[config.mk]
export PLATFORM = asap7
export DESIGN_NAME = seq_bin_to_bcd_flat
export DESIGN_NICKNAME = d
export VERILOG_FILES = /design/src/rtl/seq_bin_to_bcd_if.sv /design/src/rtl/seq_bin_to_bcd.sv /design/src/flat_wrapper.sv
export SDC_FILE = /design/constraint.sdc
export NUM_CORES = 1
export LEC_CHECK = 0
export ABC_AREA = 1
export BUFFER_PORTS_ARGS = -buffer_cell BUFx2_ASAP7_75t_R
export CORE_MARGIN = 1
export CORE_UTILIZATION = 40
export CORNER = BC
export DETAILED_ROUTE_END_ITERATION = 10
export SLEW_MARGIN = 20
export SYNTH_ARGS = -nofsm -noshare
export SYNTH_HDL_FRONTEND = slang
export SYNTH_SLANG_ARGS = --single-unit
[constraint.sdc]
# times in ps, capacitances in fF
create_clock -name clk -period 159 [get_ports clk]
set_input_delay 7.95 -clock clk [delete_from_list [all_inputs] [get_ports clk]]
set_output_delay 7.95 -clock clk [all_outputs]
set_load 1 [all_outputs]
[src/rtl/seq_bin_to_bcd_if.sv]
// Conversion request/result bundle for seq_bin_to_bcd.
// Handshake: the master pulses start with bin valid. The slave accepts start only in IDLE or DONE, raises busy for the 16 conversion cycles, then pulses done for one cycle while bcd holds the new result.
interface seq_bin_to_bcd_if;
  logic        start;
  logic [15:0] bin;
  logic [19:0] bcd;
  logic        busy;
  logic        done;

  modport master (output start, output bin, input bcd, input busy, input done);
  modport slave  (input start, input bin, output bcd, output busy, output done);
endinterface

[src/rtl/seq_bin_to_bcd.sv]
// Sequential 16-bit binary to 5-digit BCD converter.
// Uses double-dabble, one bit per cycle, with a fixed 16-cycle latency.
module seq_bin_to_bcd (
  input  logic                   clk,
  input  logic                   rst_n,
  seq_bin_to_bcd_if.slave        bus,
  output logic [1:0]             dbg_state_o
);

  typedef enum logic [1:0] {
    IDLE  = 2'd0,
    SHIFT = 2'd1,
    DONE  = 2'd2
  } state_t;

  state_t      state_q, state_d;
  logic [19:0] scr_q, scr_d;
  logic [15:0] sh_q, sh_d;
  logic [4:0]  cnt_q, cnt_d;
  logic [19:0] bcd_q, bcd_d;
  logic [19:0] adj;
  logic [19:0] scr_next;

  // Add-3 correction on every nibble before the shift keeps each digit within 0..9 after doubling.
  always_comb begin
    adj = '0;
    for (int i = 0; i < 5; i++) begin
      adj[4*i +: 4] = (scr_q[4*i +: 4] >= 4'd5) ? scr_q[4*i +: 4] + 4'd3 : scr_q[4*i +: 4];
    end
    scr_next = {adj[18:0], sh_q[15]};
  end

  always_comb begin
    state_d = state_q;
    scr_d   = scr_q;
    sh_d    = sh_q;
    cnt_d   = cnt_q;
    bcd_d   = bcd_q;
    case (state_q)
      IDLE: begin
        if (bus.start) begin
          state_d = SHIFT;
          sh_d    = bus.bin;
          scr_d   = '0;
          cnt_d   = '0;
        end
      end
      SHIFT: begin
        scr_d = scr_next;
        sh_d  = {sh_q[14:0], 1'b0};
        cnt_d = cnt_q + 5'd1;
        if (cnt_q == 5'd15) begin
          state_d = DONE;
          bcd_d   = scr_next;
        end
      end
      DONE: begin
        if (bus.start) begin
          state_d = SHIFT;
          sh_d    = bus.bin;
          scr_d   = '0;
          cnt_d   = '0;
        end else begin
          state_d = IDLE;
        end
      end
      default: state_d = IDLE;
    endcase
  end

  always_ff @(posedge clk or negedge rst_n) begin
    if (!rst_n) begin
      state_q <= IDLE;
      scr_q   <= '0;
      sh_q    <= '0;
      cnt_q   <= '0;
      bcd_q   <= '0;
    end else begin
      state_q <= state_d;
      scr_q   <= scr_d;
      sh_q    <= sh_d;
      cnt_q   <= cnt_d;
      bcd_q   <= bcd_d;
    end
  end

  // Status outputs decode straight from the state register, so an asynchronous reset clears them immediately.
  assign bus.bcd     = bcd_q;
  assign bus.busy    = (state_q == SHIFT);
  assign bus.done    = (state_q == DONE);
  assign dbg_state_o = state_q;

endmodule
[src/flat_wrapper.sv]
// flat-port wrapper written by rule: the top's interface ports become plain ports
module seq_bin_to_bcd_flat 
  (clk, rst_n, dbg_state_o, bus_start, bus_bin, bus_bcd, bus_busy, bus_done);
  seq_bin_to_bcd_if bus_i ();
  input  logic clk;
  input  logic rst_n;
  output logic [1:0] dbg_state_o;
  input wire logic [$bits(bus_i.start)-1:0] bus_start;
  input wire logic [$bits(bus_i.bin)-1:0] bus_bin;
  output wire logic [$bits(bus_i.bcd)-1:0] bus_bcd;
  output wire logic [$bits(bus_i.busy)-1:0] bus_busy;
  output wire logic [$bits(bus_i.done)-1:0] bus_done;
  assign bus_i.start = bus_start;
  assign bus_i.bin = bus_bin;
  assign bus_bcd = bus_i.bcd;
  assign bus_busy = bus_i.busy;
  assign bus_done = bus_i.done;
  seq_bin_to_bcd u_core (.clk(clk), .rst_n(rst_n), .bus(bus_i), .dbg_state_o(dbg_state_o));
endmodule
[asap7_excerpts/config.mk]
# Excerpt of asap7/config.mk
# A value set with ?= is a default, which the design's own settings replace.
export DONT_USE_CELLS          = *x1p*_ASAP7* *xp*_ASAP7*
export DONT_USE_CELLS          += SDF* ICG*
export PLACE_DENSITY ?= 0.60
export MIN_ROUTING_LAYER       ?= M2
export MIN_CLK_ROUTING_LAYER   ?= M4
export MAX_ROUTING_LAYER       ?= M7
[asap7_excerpts/tech.lef]
# Excerpt of asap7/lef/asap7_tech_1x_201209.lef
LAYER M2
  TYPE ROUTING ;
  DIRECTION HORIZONTAL ;
  WIDTH 0.018 ;
  PITCH 0.045 0.036 ;
END M2
LAYER M3
  TYPE ROUTING ;
  DIRECTION VERTICAL ;
  PITCH 0.036 ;
  WIDTH 0.018 ;
END M3
LAYER M4
  TYPE ROUTING ;
  DIRECTION HORIZONTAL ;
  PITCH 0.048 ;
  WIDTH 0.024 ;
END M4
LAYER M5
  TYPE ROUTING ;
  DIRECTION VERTICAL ;
  PITCH 0.048 ;
  WIDTH 0.024 ;
END M5
LAYER M6
  TYPE ROUTING ;
  DIRECTION HORIZONTAL ;
  PITCH 0.064 ;
  WIDTH 0.032 ;
END M6
LAYER M7
  TYPE ROUTING ;
  DIRECTION VERTICAL ;
  PITCH 0.064 ;
  WIDTH 0.032 ;
  TYPE ROUTING ;
  DIRECTION VERTICAL ;
END M7
# Excerpt of asap7/lef/asap7sc7p5t_28_R_1x_220121a.lef
SITE asap7sc7p5t
  CLASS CORE ;
  SIZE 0.054 BY 0.270 ;
END asap7sc7p5t
[asap7_excerpts/setRC.tcl]
# Excerpt of asap7/setRC.tcl
# kohm/um and fF/um, for estimates until the routed wires are extracted.
set_layer_rc -layer M2 -resistance 4.62311E-02 -capacitance 1.84542E-01
set_layer_rc -layer M3 -resistance 3.63251E-02 -capacitance 1.53955E-01
set_layer_rc -layer M4 -resistance 2.03083E-02 -capacitance 1.89434E-01
set_layer_rc -layer M5 -resistance 1.93005E-02 -capacitance 1.71593E-01
set_layer_rc -layer M6 -resistance 1.18619E-02 -capacitance 1.76146E-01
set_layer_rc -layer M7 -resistance 1.25311E-02 -capacitance 1.47030E-01
set_wire_rc -signal -resistance 3.23151E-02 -capacitance 1.73323E-01
set_wire_rc -clock -resistance 5.13971E-02 -capacitance 1.44549E-01
[asap7_excerpts/cells.lib]
/* Parts of the Liberty data used for synthesis and timing (excerpt, values as in the source). It
   holds, for a selection of cell families, the type with the most instances after synthesis of run
   1. Some cells of the worst setup path after synthesis of run 1 are included. Some of that path's
   arcs have their delay table, in full. All files have the units and conditions of the first.
   Everything else is left out. */
/* asap7/lib/NLDM/asap7sc7p5t_INVBUF_RVT_FF_nldm_220122.lib.gz */
library (asap7sc7p5t_INVBUF_RVT_FF_nldm_211120) {
  delay_model : table_lookup;
  capacitive_load_unit (1,ff);
  leakage_power_unit : "1pW";
  time_unit : "1ps";
  voltage_unit : "1V";
  input_threshold_pct_fall : 50;
  input_threshold_pct_rise : 50;
  nom_temperature : 0;
  nom_voltage : 0.77;
  output_threshold_pct_fall : 50;
  output_threshold_pct_rise : 50;
  slew_lower_threshold_pct_fall : 10;
  slew_lower_threshold_pct_rise : 10;
  slew_upper_threshold_pct_fall : 90;
  slew_upper_threshold_pct_rise : 90;
  operating_conditions (PVT_0P77V_0C) {
    process : 1;
    temperature : 0;
    voltage : 0.77;
  }
  lu_table_template (delay_template_7x7_x1) {
    variable_1 : input_net_transition;
    variable_2 : total_output_net_capacitance;
  }
  cell (INVx1_ASAP7_75t_R) {
    area : 0.04374;
    leakage_power () {
      value : 32.6162;
    }
    pin (Y) {
      direction : output;
      function : "!A";
      max_capacitance : 46.08;
      timing () {
        related_pin : "A";
        timing_sense : negative_unate;
        timing_type : combinational;
        cell_fall (delay_template_7x7_x1) {
          index_1 ("5, 10, 20, 40, 80, 160, 320");
          index_2 ("0.72, 1.44, 2.88, 5.76, 11.52, 23.04, 46.08");
          values ( \
            "4.69356, 6.37879, 9.72935, 16.3992, 29.7051, 56.2699, 109.458", \
            "5.91043, 7.93671, 11.3697, 17.9746, 31.2557, 57.8164, 110.967", \
            "7.4414, 10.1602, 14.3589, 21.2492, 34.4354, 61.0358, 114.182", \
            "9.35102, 13.0167, 18.6943, 27.2499, 40.9069, 67.4718, 120.526", \
            "11.6061, 16.525, 24.021, 35.6269, 53.035, 80.1167, 133.667", \
            "14.0438, 20.6049, 30.6629, 45.8437, 69.4384, 104.651, 159.314", \
            "15.9662, 24.7547, 38.2493, 58.9832, 90.5531, 137.12, 207.424" \
          );
        }
      }
    }
    pin (A) {
      direction : input;
      capacitance : 0.683716;
      rise_capacitance : 0.683678;
      fall_capacitance : 0.683716;
    }
  }
}
/* asap7/lib/NLDM/asap7sc7p5t_OA_RVT_FF_nldm_211120.lib.gz */
library (asap7sc7p5t_OA_RVT_FF_nldm_211120) {
  cell (OAI21x1_ASAP7_75t_R) {
    area : 0.11664;
    leakage_power () {
      value : 91.5746;
    }
    pin (Y) {
      direction : output;
      function : "(!A1 * !A2) + (!B)";
      max_capacitance : 46.08;
    }
    pin (A1) {
      direction : input;
      capacitance : 1.23921;
      rise_capacitance : 1.23921;
      fall_capacitance : 1.22492;
    }
    pin (A2) {
      direction : input;
      capacitance : 1.07892;
      rise_capacitance : 1.07761;
      fall_capacitance : 1.07892;
    }
    pin (B) {
      direction : input;
      capacitance : 1.37889;
      rise_capacitance : 1.37827;
      fall_capacitance : 1.37889;
    }
  }
}
/* asap7/lib/NLDM/asap7sc7p5t_SIMPLE_RVT_FF_nldm_211120.lib.gz */
library (asap7sc7p5t_SIMPLE_RVT_FF_nldm_250407) {
  lu_table_template (delay_template_7x7) {
    variable_1 : input_net_transition;
    variable_2 : total_output_net_capacitance;
  }
  cell (NAND2x1_ASAP7_75t_R) {
    area : 0.08748;
    cell_leakage_power : 73.0228;
    leakage_power () {
      value : 73.0228;
    }
    pin (Y) {
      direction : output;
      function : "(!A) + (!B)";
      max_capacitance : 46.08;
    }
    pin (A) {
      direction : input;
      capacitance : 1.07898;
      rise_capacitance : 1.07898;
      fall_capacitance : 1.04531;
    }
    pin (B) {
      direction : input;
      capacitance : 1.08055;
      rise_capacitance : 1.07894;
      fall_capacitance : 1.08055;
    }
  }
  cell (NOR2x2_ASAP7_75t_R) {
    area : 0.1458;
    pin (Y) {
      direction : output;
      function : "(!A * !B)";
      max_capacitance : 92.16;
      timing () {
        related_pin : "B";
        timing_sense : negative_unate;
        timing_type : combinational;
        cell_rise (delay_template_7x7) {
          index_1 ("5, 10, 20, 40, 80, 160, 320");
          index_2 ("1.44, 2.88, 5.76, 11.52, 23.04, 46.08, 92.16");
          values ( \
            "6.09016, 8.06951, 11.8775, 19.3542, 34.1921, 63.8194, 123.039", \
            "7.48035, 9.57951, 13.4041, 20.9057, 35.7729, 65.4195, 124.63", \
            "9.25752, 12.0381, 16.54, 24.08, 38.9748, 68.6449, 127.871", \
            "11.6423, 15.2468, 21.14, 30.3126, 45.4381, 75.0007, 134.34", \
            "14.76, 19.5049, 27.2185, 39.2934, 57.8292, 88.1072, 147.358", \
            "18.9692, 25.131, 35.1373, 51.0353, 75.4672, 112.901, 173.518", \
            "24.5708, 32.5985, 45.5831, 66.4232, 98.5469, 147.987, 223.113" \
          );
        }
      }
    }
    pin (A) {
      direction : input;
      capacitance : 2.10831;
      rise_capacitance : 2.03878;
      fall_capacitance : 2.10831;
    }
    pin (B) {
      direction : input;
      capacitance : 2.22658;
      rise_capacitance : 2.22658;
      fall_capacitance : 2.22236;
    }
  }
}
/* asap7/lib/NLDM/asap7sc7p5t_SEQ_RVT_FF_nldm_220123.lib */
library (asap7sc7p5t_SEQ_RVT_FF_nldm_220123) {
  cell (DFFASRHQNx1_ASAP7_75t_R) {
    area : 0.37908;
    leakage_power () {
      value : 190.671;
    }
    pin (QN) {
      direction : output;
      function : "IQN";
      max_capacitance : 46.08;
    }
    pin (CLK) {
      direction : input;
      capacitance : 0.503152;
      rise_capacitance : 0.503152;
      fall_capacitance : 0.502958;
    }
    pin (D) {
      direction : input;
      capacitance : 0.623429;
      rise_capacitance : 0.623429;
      fall_capacitance : 0.620511;
    }
    pin (RESETN) {
      direction : input;
      capacitance : 0.802909;
      rise_capacitance : 0.802909;
      fall_capacitance : 0.800303;
    }
    pin (SETN) {
      direction : input;
      capacitance : 1.16446;
      rise_capacitance : 1.16211;
      fall_capacitance : 1.16446;
    }
    ff (IQN,IQNN) {
      clear : "!SETN";
      clocked_on : "CLK";
      next_state : "!D";
      preset : "!RESETN";
    }
  }
}
Use of the excerpt's cells after synthesis of run 1
Instances and area: OAI21x1 (number 74, area 8.631 sq um); DFFASRHQNx1 (number 63, area 23.882 sq um); INVx1 (number 53, area 2.318 sq um); NAND2x1 (number 17, area 1.487 sq um); NOR2x2 (number 3, area 0.437 sq um); other types (20) (number 117, area 13.938 sq um); all cells (number 327, area 50.695 sq um).

Worst setup path after synthesis of run 1, arc by arc
No wires, ideal clock.

Kind: reg2reg. Clock arrival at the launching flip-flop: 0.0 ps.

Arc by arc: DFFASRHQNx1 (arc CLK to QN, edge in and out rise to fall, input transition 0.0 ps, fanout 3, load capacitance 4.83 fF, arc delay 51.7 ps, arrival at the output 51.7 ps); NAND2x2 (arc A to Y, edge in and out fall to rise, input transition 36.1 ps, fanout 8, load capacitance 8.75 fF, arc delay 28.1 ps, arrival at the output 79.8 ps); INVx1 (arc A to Y, edge in and out rise to fall, input transition 36.3 ps, fanout 3, load capacitance 3.31 fF, arc delay 19.1 ps, arrival at the output 98.9 ps); NOR2x2 (arc B to Y, edge in and out fall to rise, input transition 24.0 ps, fanout 7, load capacitance 5.25 fF, arc delay 16.6 ps, arrival at the output 115.5 ps); BUFx4f (arc A to Y, edge in and out rise to rise, input transition 23.2 ps, fanout 10, load capacitance 11.56 fF, arc delay 23.5 ps, arrival at the output 139.1 ps); NAND2x1 (arc B to Y, edge in and out rise to fall, input transition 20.6 ps, fanout 1, load capacitance 1.38 fF, arc delay 9.8 ps, arrival at the output 148.9 ps); OAI21x1 (arc B to Y, edge in and out fall to rise, input transition 12.7 ps, fanout 1, load capacitance 0.62 fF, arc delay 6.1 ps, arrival at the output 154.9 ps).

Data arrival time: 154.9 ps. Data required time: 143.9 ps. Setup slack: -11.0 ps.

==> results of run 1 <==
## worst min-delay path, cell delays in order
cell and delay [ps]:
BUFx2 11, BUFx2 14, NAND2x2 10, INVx2 7, AO21x1 14
## cell families after synthesis
kind of cell	synth area share
flip-flops	0.471
XOR/XNOR	0.0506
buffers and inverters	0.0794
AND/OR/NAND/NOR	0.118
other	0.000863
AO/OA/AOI/OAI	0.280
## final timing paths
check / start / end / depth (start not counted)
worst max-delay path: u_core.dbg_state_o[0] / u_core.scr_q[8] / 6
worst min-delay path: bus_start / u_core.dbg_state_o[0] / 5
worst max register to register: u_core.dbg_state_o[0] / u_core.scr_q[8] / 6
worst min register to register: u_core.sh_q[11] / u_core.sh_q[11] / 1
max in group asynchronous: rst_n / u_core.bus.bcd[1] / 5
min in group asynchronous: rst_n / u_core.scr_q[10] / 5
## metal layers
metal,vias to the layer above,global-route usage,routed length [um]
M7,-,0,0
M6,0,0,0
M5,0,0.0252,31
M4,32,0.0247,64
M3,146,0.134,459
M2,2006,0.151,358
M1,1377,-,-
## power groups by stage
stage	registers [W]	logic (W)	clock network, W
6_report	0.00120	0.00250	0.000475
5_1_grt	0.00122	0.00263	0.000500
4_1_cts	0.00120	0.00247	0.000479
3_5_place_dp	0.00122	0.00237	0
3_3_place_gp	0.00122	0.00235	0
2_1_floorplan	0.00122	0.00195	0
## layout make-up
type | instances | share of cell area
clock inverters | 4 | 0.00475
repair buffers | 132 | 0.169
tie cells | 63 | 0.0408
well taps | 82 | 0.0354
multi-input cells | 193 | 0.339
inverters | 55 | 0.0369
clock buffers | 12 | 0.0216
flip-flops and latches | 63 | 0.353
## timing repair
| item | CTS | global route |
|---|---|---|
| setup buffers | 6 | 5 |
| endpoints found under the setup margin | 27 | 50 |
| hold buffers | 53 | 0 |
| hold endpoints to repair | 38 | 0 |
| pin swaps | 1 | 1 |
| gates resized for setup | 5 | 4 |
## through the flow
step           worst slack (ps)  hold WS [ps]  cell area (um2)
2_1_floorplan             -3.32         -8.95             53.7
3_3_place_gp              0.210          22.0             60.6
3_5_place_dp              -2.11          22.1             60.6
4_1_cts                  -0.771          3.07             67.0
5_1_grt                   -6.13          2.34             67.6
6_report                  -2.21          3.82             67.6
## sequential cells by signal (all words and copies together) (netlist names)
name	cells
u_core.bus.bcd	20
u_core.cnt_q	5
u_core.dbg_state_o	2
u_core.scr_q	20
u_core.sh_q	16
## layout by cell type, fill, tap and decap left out
cell and n:
XNOR2x2 1, OR2x2 14, BUFx12f 1, XOR2x2 15, NAND2x2 2, NOR3x1 6
BUFx2 95, AOI21x1 12, BUFx12 2, BUFx3 23, INVx1 51, AO21x1 3
NOR2x1 16, INVx3 2, OAI21x1 74, BUFx24 1, INVx4 3, AOI22x1 15
NOR2x2 3, OA21x2 6, OAI22x1 5, BUFx4f 2, DFFASRHQNx1 63, INVx2 3
BUFx6f 11, NAND3x2 1, NAND2x1 17, TIEHIx1 63, BUFx4 9, AO22x1 3
==> out/metrics.cfg, run 1 <==
[run_status]
status=finished, violations left
violations=setup timing

[cells_and_area]
layout.nets=536
seq_area_um2=23.9
drive_gt1_frac=0.372
multiInputGateArea_um2=22.9
utilization=0.546
fill_cells=673
diodes=0
fin_cells=604
syn_to_final_growth_pct=33.3

[drt]
routed-via-count=3561
ant_nets=0
drc=0
via_per_inst=5.90
wire_per_inst_um=1.51
firstDrtPassIters=2
wl_um=913
first_iter_violations=73

[floorplanning]
die_h_um=13.3
boundaryPins=43
rows=41
core-area_um2=124
die_w_um=13.3
start_util=0.410
dieArea_um2=176

[grt]
first_global_vias=3380
grt_pass1_wl_mm=1.55
overflow=0
track_usage=0.0679
grt_max_degree=25

[setup_path]
path_class=register to register
critPathRequiredTime_ps=191
critPathMaxFanout=16
critical_path.slowest_cell=DFFASRHQNx1
start_kind=register
critical_path_buf_inv_count=3
cp-end-kind=register
rrSetupSlack_ps=-2
worstPathCellList=BUFx3 -> NAND2x2 -> BUFx6f -> NAND2x2 -> BUFx6f -> OAI22x1
cpPeakStageDelay_ps=50
critical_path_arrival_ps=193
critical-path-top-delay-family=buffers and inverters

[timing]
slew_violations=0
hold_viol=0
slew_headroom=0.759
worst_slack_ps=-2.21
rsz0062_at_grt=true
fin_skew_ps=2.70
period_share=1.01
finalSetupViolCount=10
tightest_slew_ps=77.0
fin_setup_tns_ps=-6.31
fmax_mhz=6200
period_minus_slack_ps=161

[clocking]
clock_path_buffers=2
cts_tree=done
clk_latency_ps=46
clockRootBuffer=BUFx4
cts_made_buffers=9
cts.sinks=63
cts.clk_slew.worst_paths_ps=16
h-tree-depth=3

[yosys]
yosysTopAreaCell=DFFASRHQNx1
netlist_top_cells_area=DFFASRHQNx1 47%, OAI21x1 17%, XOR2x2 4.7%
synth_area_um2=50.7
synth-main-ff-cell=DFFASRHQNx1
yosysWarnings=1
synth_most_common_cell=OAI21x1
syn-instance-count=327
synth_top_area_frac=0.471
ys_seq_area_frac=0.471
synth_cell_types=25
syn_avg_cell_area_um2=0.155
synth_commonest_cells=74 x OAI21x1, 63 x DFFASRHQNx1, 53 x INVx1
ys_ff_latch=63
async_reset_ff_frac=1.00

[power_and_ir_drop]
swShare=0.428
p_comb_frac=0.599
p_int_w=0.00238
ir_worst_vdd_mv=19.5
leakagePower_nw=33.0
power_frac_seq=0.288
powerDensity_nw_per_um2=61700
power.switching_w=0.00179
fin_total_pwr_w=0.00417
pwr-share-clk=0.114

[placed_design]
dp_hpwl_um=626
place_inst=524
place.gp.congestion=0.522
portBuffers=42

[worst_hold_path]
hp-class=input port to register

[run]
maxCapViolCount=0

(Power assumes the default switching activity.)
==> run 2, diff against run 1 <==
Settings changed: CTS_BUF_LIST from default to BUFx8_ASAP7_75t_R.
==> run 2 against run 1 <==
Net effect:
- the flow now finishes without violations
- critical path depth increased by 1
- first-iteration DRC count is 1.4% lower
- critical path type unchanged
- global-route usage is 0.13 points lower
- sequential power about the same
- hold slack gained 0.95 ps
- final area down 1.3%
- clock skew decreased by 0.61 ps
- die area stayed put
- highest routed layer unchanged
- worst setup slack better by 2.9 ps
- non-clock buffer count is 17 lower
- via count down 5.3%
- clock-buffer cell count is 3 lower
==> out/metrics.cfg, run 2 (same netlist as run 1, synthesis figures left out) <==
[setup_path]
start_kind=register
critPathMaxFanout=10  ; -6
path_class=register to register
reg2reg_from=u_core.dbg_state_o[0]
reg2reg_depth=7  ; +1
critical_path_arrival_ps=184  ; -9 ps
critPathRequiredTime_ps=185  ; -6 ps
cp-end-kind=register
startpoint=u_core.dbg_state_o[0]

[placed_design]
place_inst=524  ; unchanged
portBuffers=42  ; unchanged
place_area_um2=60.6  ; unchanged
place.gp.congestion=0.522  ; unchanged
dp_hpwl_um=626  ; unchanged
post-place-ws_ps=-2.11  ; unchanged

[clocking]
cts.sinks=63  ; unchanged
cts.clk_slew.worst_paths_ps=12  ; -5 ps
clk_latency_ps=40  ; -6 ps
clockRootBuffer=BUFx8
h-tree-depth=3  ; unchanged
cts_tree=done
cts_made_buffers=9  ; unchanged
clock_path_buffers=2  ; unchanged

[drt]
routed-via-count=3372  ; -5.3%
wl_um=879  ; -3.7%
via_per_inst=5.73  ; -2.7%
wire_per_inst_um=1.49  ; -1.1%
highest_layer=M5
drc=0  ; unchanged
first_iter_violations=72  ; -1.4%
firstDrtPassIters=4  ; +2
wl_m4_um=56  ; -13%
ant_nets=0  ; unchanged
wl_m2_um=363  ; +1.4%
m3_length_um=431  ; -6.1%

[floorplanning]
start_util=0.410  ; unchanged
boundaryPins=43  ; unchanged
die_w_um=13.3  ; unchanged
dieArea_um2=176  ; unchanged
die_h_um=13.3  ; unchanged
core-area_um2=124  ; unchanged
rows=41  ; unchanged

[worst_hold_path]
hp-start=bus_bin[11]
hp-class=input port to register
hold_depth=5  ; unchanged

[timing]
finalSetupViolCount=0  ; -10
fin_skew_ps=2.09  ; -0.612 ps
period_minus_slack_ps=158  ; -2.93 ps
hold_viol=0  ; unchanged
fmax_mhz=6320  ; +1.9%
tightest_slew_ps=73.0  ; -4.05 ps
slew_headroom=0.772  ; +0.0126
rsz0062_at_grt=true
period_share=0.995  ; -0.0184
worst_slack_ps=0.722  ; +2.93 ps
slew_violations=0  ; unchanged

[power_and_ir_drop]
ir_worst_vdd_mv=19.3  ; -1.2%
fin_total_pwr_w=0.00420  ; +0.71%
leakagePower_nw=32.5  ; -1.5%
powerDensity_nw_per_um2=63000  ; +2.0%

[cells_and_area]
layout.nets=520  ; -3.0%
syn_to_final_growth_pct=31.6
fin_cells=588  ; -2.6%
finalInstanceArea_um2=66.7  ; -1.3%
final_common_cell=BUFx2
final_cell_mix=77 x BUFx2, 74 x OAI21x1, 63 x DFFASRHQNx1, 63 x TIEHIx1, 53 x INVx1
diodes=0  ; unchanged
fill_cells=685  ; +1.8%
drive_gt1_frac=0.348  ; -0.0238
utilization=0.539  ; -0.00707

[grt]
overflow=0  ; unchanged
track_usage=0.0666  ; -0.00126
first_global_vias=3255  ; -3.7%
grt_max_degree=25  ; unchanged
grt_pass1_wl_mm=1.52  ; -2.0%

[run_status]
status=finished, final reports clean

[run]
maxCapViolCount=0  ; unchanged

## run 2: report_power, final
group | switching [W] | internal (W) | total [W]
combinational | 0.00134 | 0.00114 | 0.00248
sequential | 0.000209 | 0.000993 | 0.00120
clock | 0.000241 | 0.000274 | 0.000515
## run 2: final timing paths
check | slack [ps] | end
min in group asynchronous | 7 | u_core.bus.bcd[10]
hold / removal | 5 | u_core.sh_q[11]
setup / recovery | 0.7 | u_core.scr_q[11]
setup reg to reg | 0.7 | u_core.scr_q[11]
hold reg to reg | 40 | u_core.sh_q[8]
max in group asynchronous | 120 | u_core.scr_q[6]
## run 2: layer usage
metal  vias to the layer above  global-route usage
M1                        1346                   -
M2                        1882               0.150
M3                         115               0.129
M4                          29              0.0272
M5                           0              0.0228
M6                           0                   0
M7                           -                   0
## run 2: what timing repair did
item | 4_1_cts | 5_1_grt
hold buffers | 36 | 0
resized for setup | 3 | 7
setup buffers | 2 | 9
endpoints found under the hold margin | 38 | 0
setup endpoints to repair | 25 | 36
gates cloned | 0 | 1
pin swaps | 0 | 4
## run 2: stage by stage
| step | setup TNS (ps) | hold slack, ps |
|---|---|---|
| after global placement | 0 | 22.0 |
| after floorplan | -66.5 | -8.95 |
| after CTS | -1.76 | 4.06 |
| final | 0 | 4.78 |
| after global routing | -82.2 | 3.83 |
| after detailed placement | -10.8 | 22.1 |
## run 2: worst max-delay path, stage by stage, from the launching register on
cell,delay (ps)
DFFASRHQNx1,49
BUFx3,20
NAND2x2,10
INVx2,9
NOR2x2,15
BUFx6f,21
NAND2x1,10
OAI21x1,6
## run 2: cell type report
| type | instances | area, um2 | share of cell area |
|---|---|---|---|
| Clock buffer | 9 | 1.57 | 0.0236 |
| Sequential cell | 63 | 23.9 | 0.358 |
| Inverter | 55 | 2.48 | 0.0372 |
| Tap cell | 82 | 2.39 | 0.0358 |
| Timing Repair inverter | 1 | 0.0729 | 0.00109 |
| Timing Repair Buffer | 115 | 10.2 | 0.153 |
| Clock inverter | 7 | 0.481 | 0.00721 |
| Multi-Input combinational cell | 193 | 22.9 | 0.343 |
| Tie cell | 63 | 2.76 | 0.0413 |
==> run 3, diff against run 2 <==
Settings changed: CELL_PAD_IN_SITES_DETAIL_PLACEMENT from default to 1, CELL_PAD_IN_SITES_GLOBAL_PLACEMENT from default to 1, PLACE_DENSITY_LB_ADDON from default to 0.1.
Clock period 159 ps to 140 ps, I/O delays scaled along.
==> run 3 against run 2 <==
Net effect:
- the flow now finishes with violations (setup timing)
- combinational power up 27%
- via count grew 4.2%
- final area up 5.2%
- global-route usage is 1.1 points higher
- sequential cell count unchanged
- wire length is 18% higher
- total power is 22% higher
- sequential power is 11% higher
- core utilization is 2.8 points higher
==> out/metrics.cfg, run 3 (same netlist as run 1, synthesis figures left out) <==
[setup_path]
path_class=register to output port
startpoint=u_core.dbg_state_o[1]
reg2reg_depth=6  ; -1
timing.rr.end=u_core.scr_q[0]
start_kind=register
critical_path_arrival_ps=154  ; -30 ps
setup.worst_path.end=bus_busy
critPathMaxFanout=4  ; -6
reg2reg_from=u_core.dbg_state_o[1]
rrSetupSlack_ps=-20  ; -21 ps
cp-end-kind=output port
critPathRequiredTime_ps=133  ; -52 ps

[timing]
tightest_slew_ps=51.6  ; -21.4 ps
holdWs_ps=4.33  ; -0.448 ps
fin_skew_ps=1.84  ; -0.248 ps
finalSetupViolCount=64  ; +64
fmax_mhz=6210
period_share=1.15
slew_headroom=0.839  ; +0.0668
slew_violations=0  ; unchanged
rsz0062_at_grt=true
hold_viol=0  ; unchanged
period_minus_slack_ps=161
worst_slack_ps=-21.0  ; -21.7 ps
fin_setup_tns_ps=-981  ; -981 ps

[power_and_ir_drop]
pwr-share-clk=0.126  ; +0.003
powerDensity_nw_per_um2=73100  ; +16%
p_int_w=0.00299  ; +24%
ir_worst_vdd_mv=28.8  ; +49%
power.switching_w=0.00214  ; +20%
power_frac_seq=0.260  ; -0.026
swShare=0.417  ; -0.00886
leakagePower_nw=37.2  ; +14%
p_comb_frac=0.614  ; +0.023

[drt]
via_per_inst=5.77  ; +0.65%
firstDrtPassIters=2  ; -2
ant_nets=0  ; unchanged
routed-via-count=3515  ; +4.2%
wire_per_inst_um=1.71  ; +14%
first_iter_violations=46  ; -36%
drc=0  ; unchanged
wl_mm=1.04  ; +18%

[clocking]
cts.sinks=63  ; unchanged
cts_tree=done
h-tree-depth=3  ; unchanged
clockRootBuffer=BUFx8
clk_latency_ps=39  ; about the same
cts.clk_slew.worst_paths_ps=11  ; about the same
cts_made_buffers=9  ; unchanged
clock_path_buffers=2  ; unchanged

[run_status]
violations=setup timing
status=finished, violations left

[cells_and_area]
fill_cells=864  ; +26%
diodes=0  ; unchanged
fin_cells=609  ; +3.6%
finalInstanceArea_um2=70.1  ; +5.2%
final_cell_mix=74 x OAI21x1, 74 x BUFx2, 63 x DFFASRHQNx1, 63 x TIEHIx1, 50 x INVx1
utilization=0.567  ; +0.0278
layout.nets=541  ; +4.0%
drive_gt1_frac=0.406  ; +0.0582
syn_to_final_growth_pct=38.4

[grt]
track_usage=0.0778  ; +0.0112
grt_max_degree=26  ; +4.0%
first_global_vias=3608  ; +11%
grt_pass1_wl_mm=1.74  ; +14%
overflow=0  ; unchanged

[floorplanning]
dieArea_um2=176  ; unchanged
die_h_um=13.3  ; unchanged
die_w_um=13.3  ; unchanged
boundaryPins=43  ; unchanged
start_util=0.410  ; unchanged
core-area_um2=124  ; unchanged
rows=41  ; unchanged

[placed_design]
dp_hpwl_um=707  ; +13%
place.gp.congestion=0.516  ; -1.1%
portBuffers=42  ; unchanged
place_area_um2=62.7  ; +3.4%
place_inst=549  ; +4.8%

[worst_hold_path]
hp-class=input port to register

[run]
maxCapViolCount=0  ; unchanged

[run 3: critical path, cell delays in order (launching register included)]
cell and delay, ps:
DFFASRHQNx1 46, INVx2 12, NOR2x2 15, BUFx6f 17, BUFx6f 12, BUFx6f 11
[run 3: power groups by stage]
stage	sequential, W	combinational [W]	clock [W]
after floorplan	0.00139	0.00226	0
after global placement	0.00134	0.00287	0
after detailed placement	0.00135	0.00290	0
after CTS	0.00133	0.00314	0.000662
after global routing	0.00135	0.00330	0.000681
final	0.00133	0.00315	0.000648
[run 3: timing repair]
item,in CTS,in global routing
cloned,4,0
endpoints found under the hold margin,31,0
hold buffers,35,0
setup buffers,3,2
pin swaps,12,11
gates resized for setup,39,6
endpoints found under the setup margin,66,66
[run 3: layer usage]
metal  vias up  global-route usage  wire length [um]
M1        1387                   -                 -
M4          35              0.0173                41
M7           -                   0                 0
M5           0              0.0268                28
M2        1986               0.160               401
M6           0                   0                 0
M3         107               0.174               568
[run 3: how the worst min path moves through the flow]
stage | end | start | cells after the start
global route | u_core.sh_q[11] | bus_bin[11] | 5
detailed placement | u_core.sh_q[10] | rst_n | 1
floorplan | u_core.bus.bcd[0] | rst_n | 0
CTS | u_core.sh_q[9] | bus_bin[9] | 5
finish | u_core.sh_q[9] | bus_bin[9] | 5
global placement | u_core.sh_q[10] | rst_n | 1
[run 3: final cells by class]
class                           count  area (um2)  area share
Sequential cell                    63        23.9       0.340
Multi-Input combinational cell    193        23.6       0.336
Timing Repair Buffer              137        12.7       0.181
Tie cell                           63        2.76      0.0393
Inverter                           55        2.52      0.0360
Tap cell                           82        2.39      0.0341
Clock buffer                       12        2.10      0.0299
Clock inverter                      4       0.233     0.00333
[run 3: through the flow]
step / worst slack (ps) / power, W
floorplan: -21.9 / 0.00364
detailed placement: -15.9 / 0.00424
finish: -21.0 / 0.00513
global placement: -13.1 / 0.00421
CTS: -21.6 / 0.00513
global route: -25.5 / 0.00533
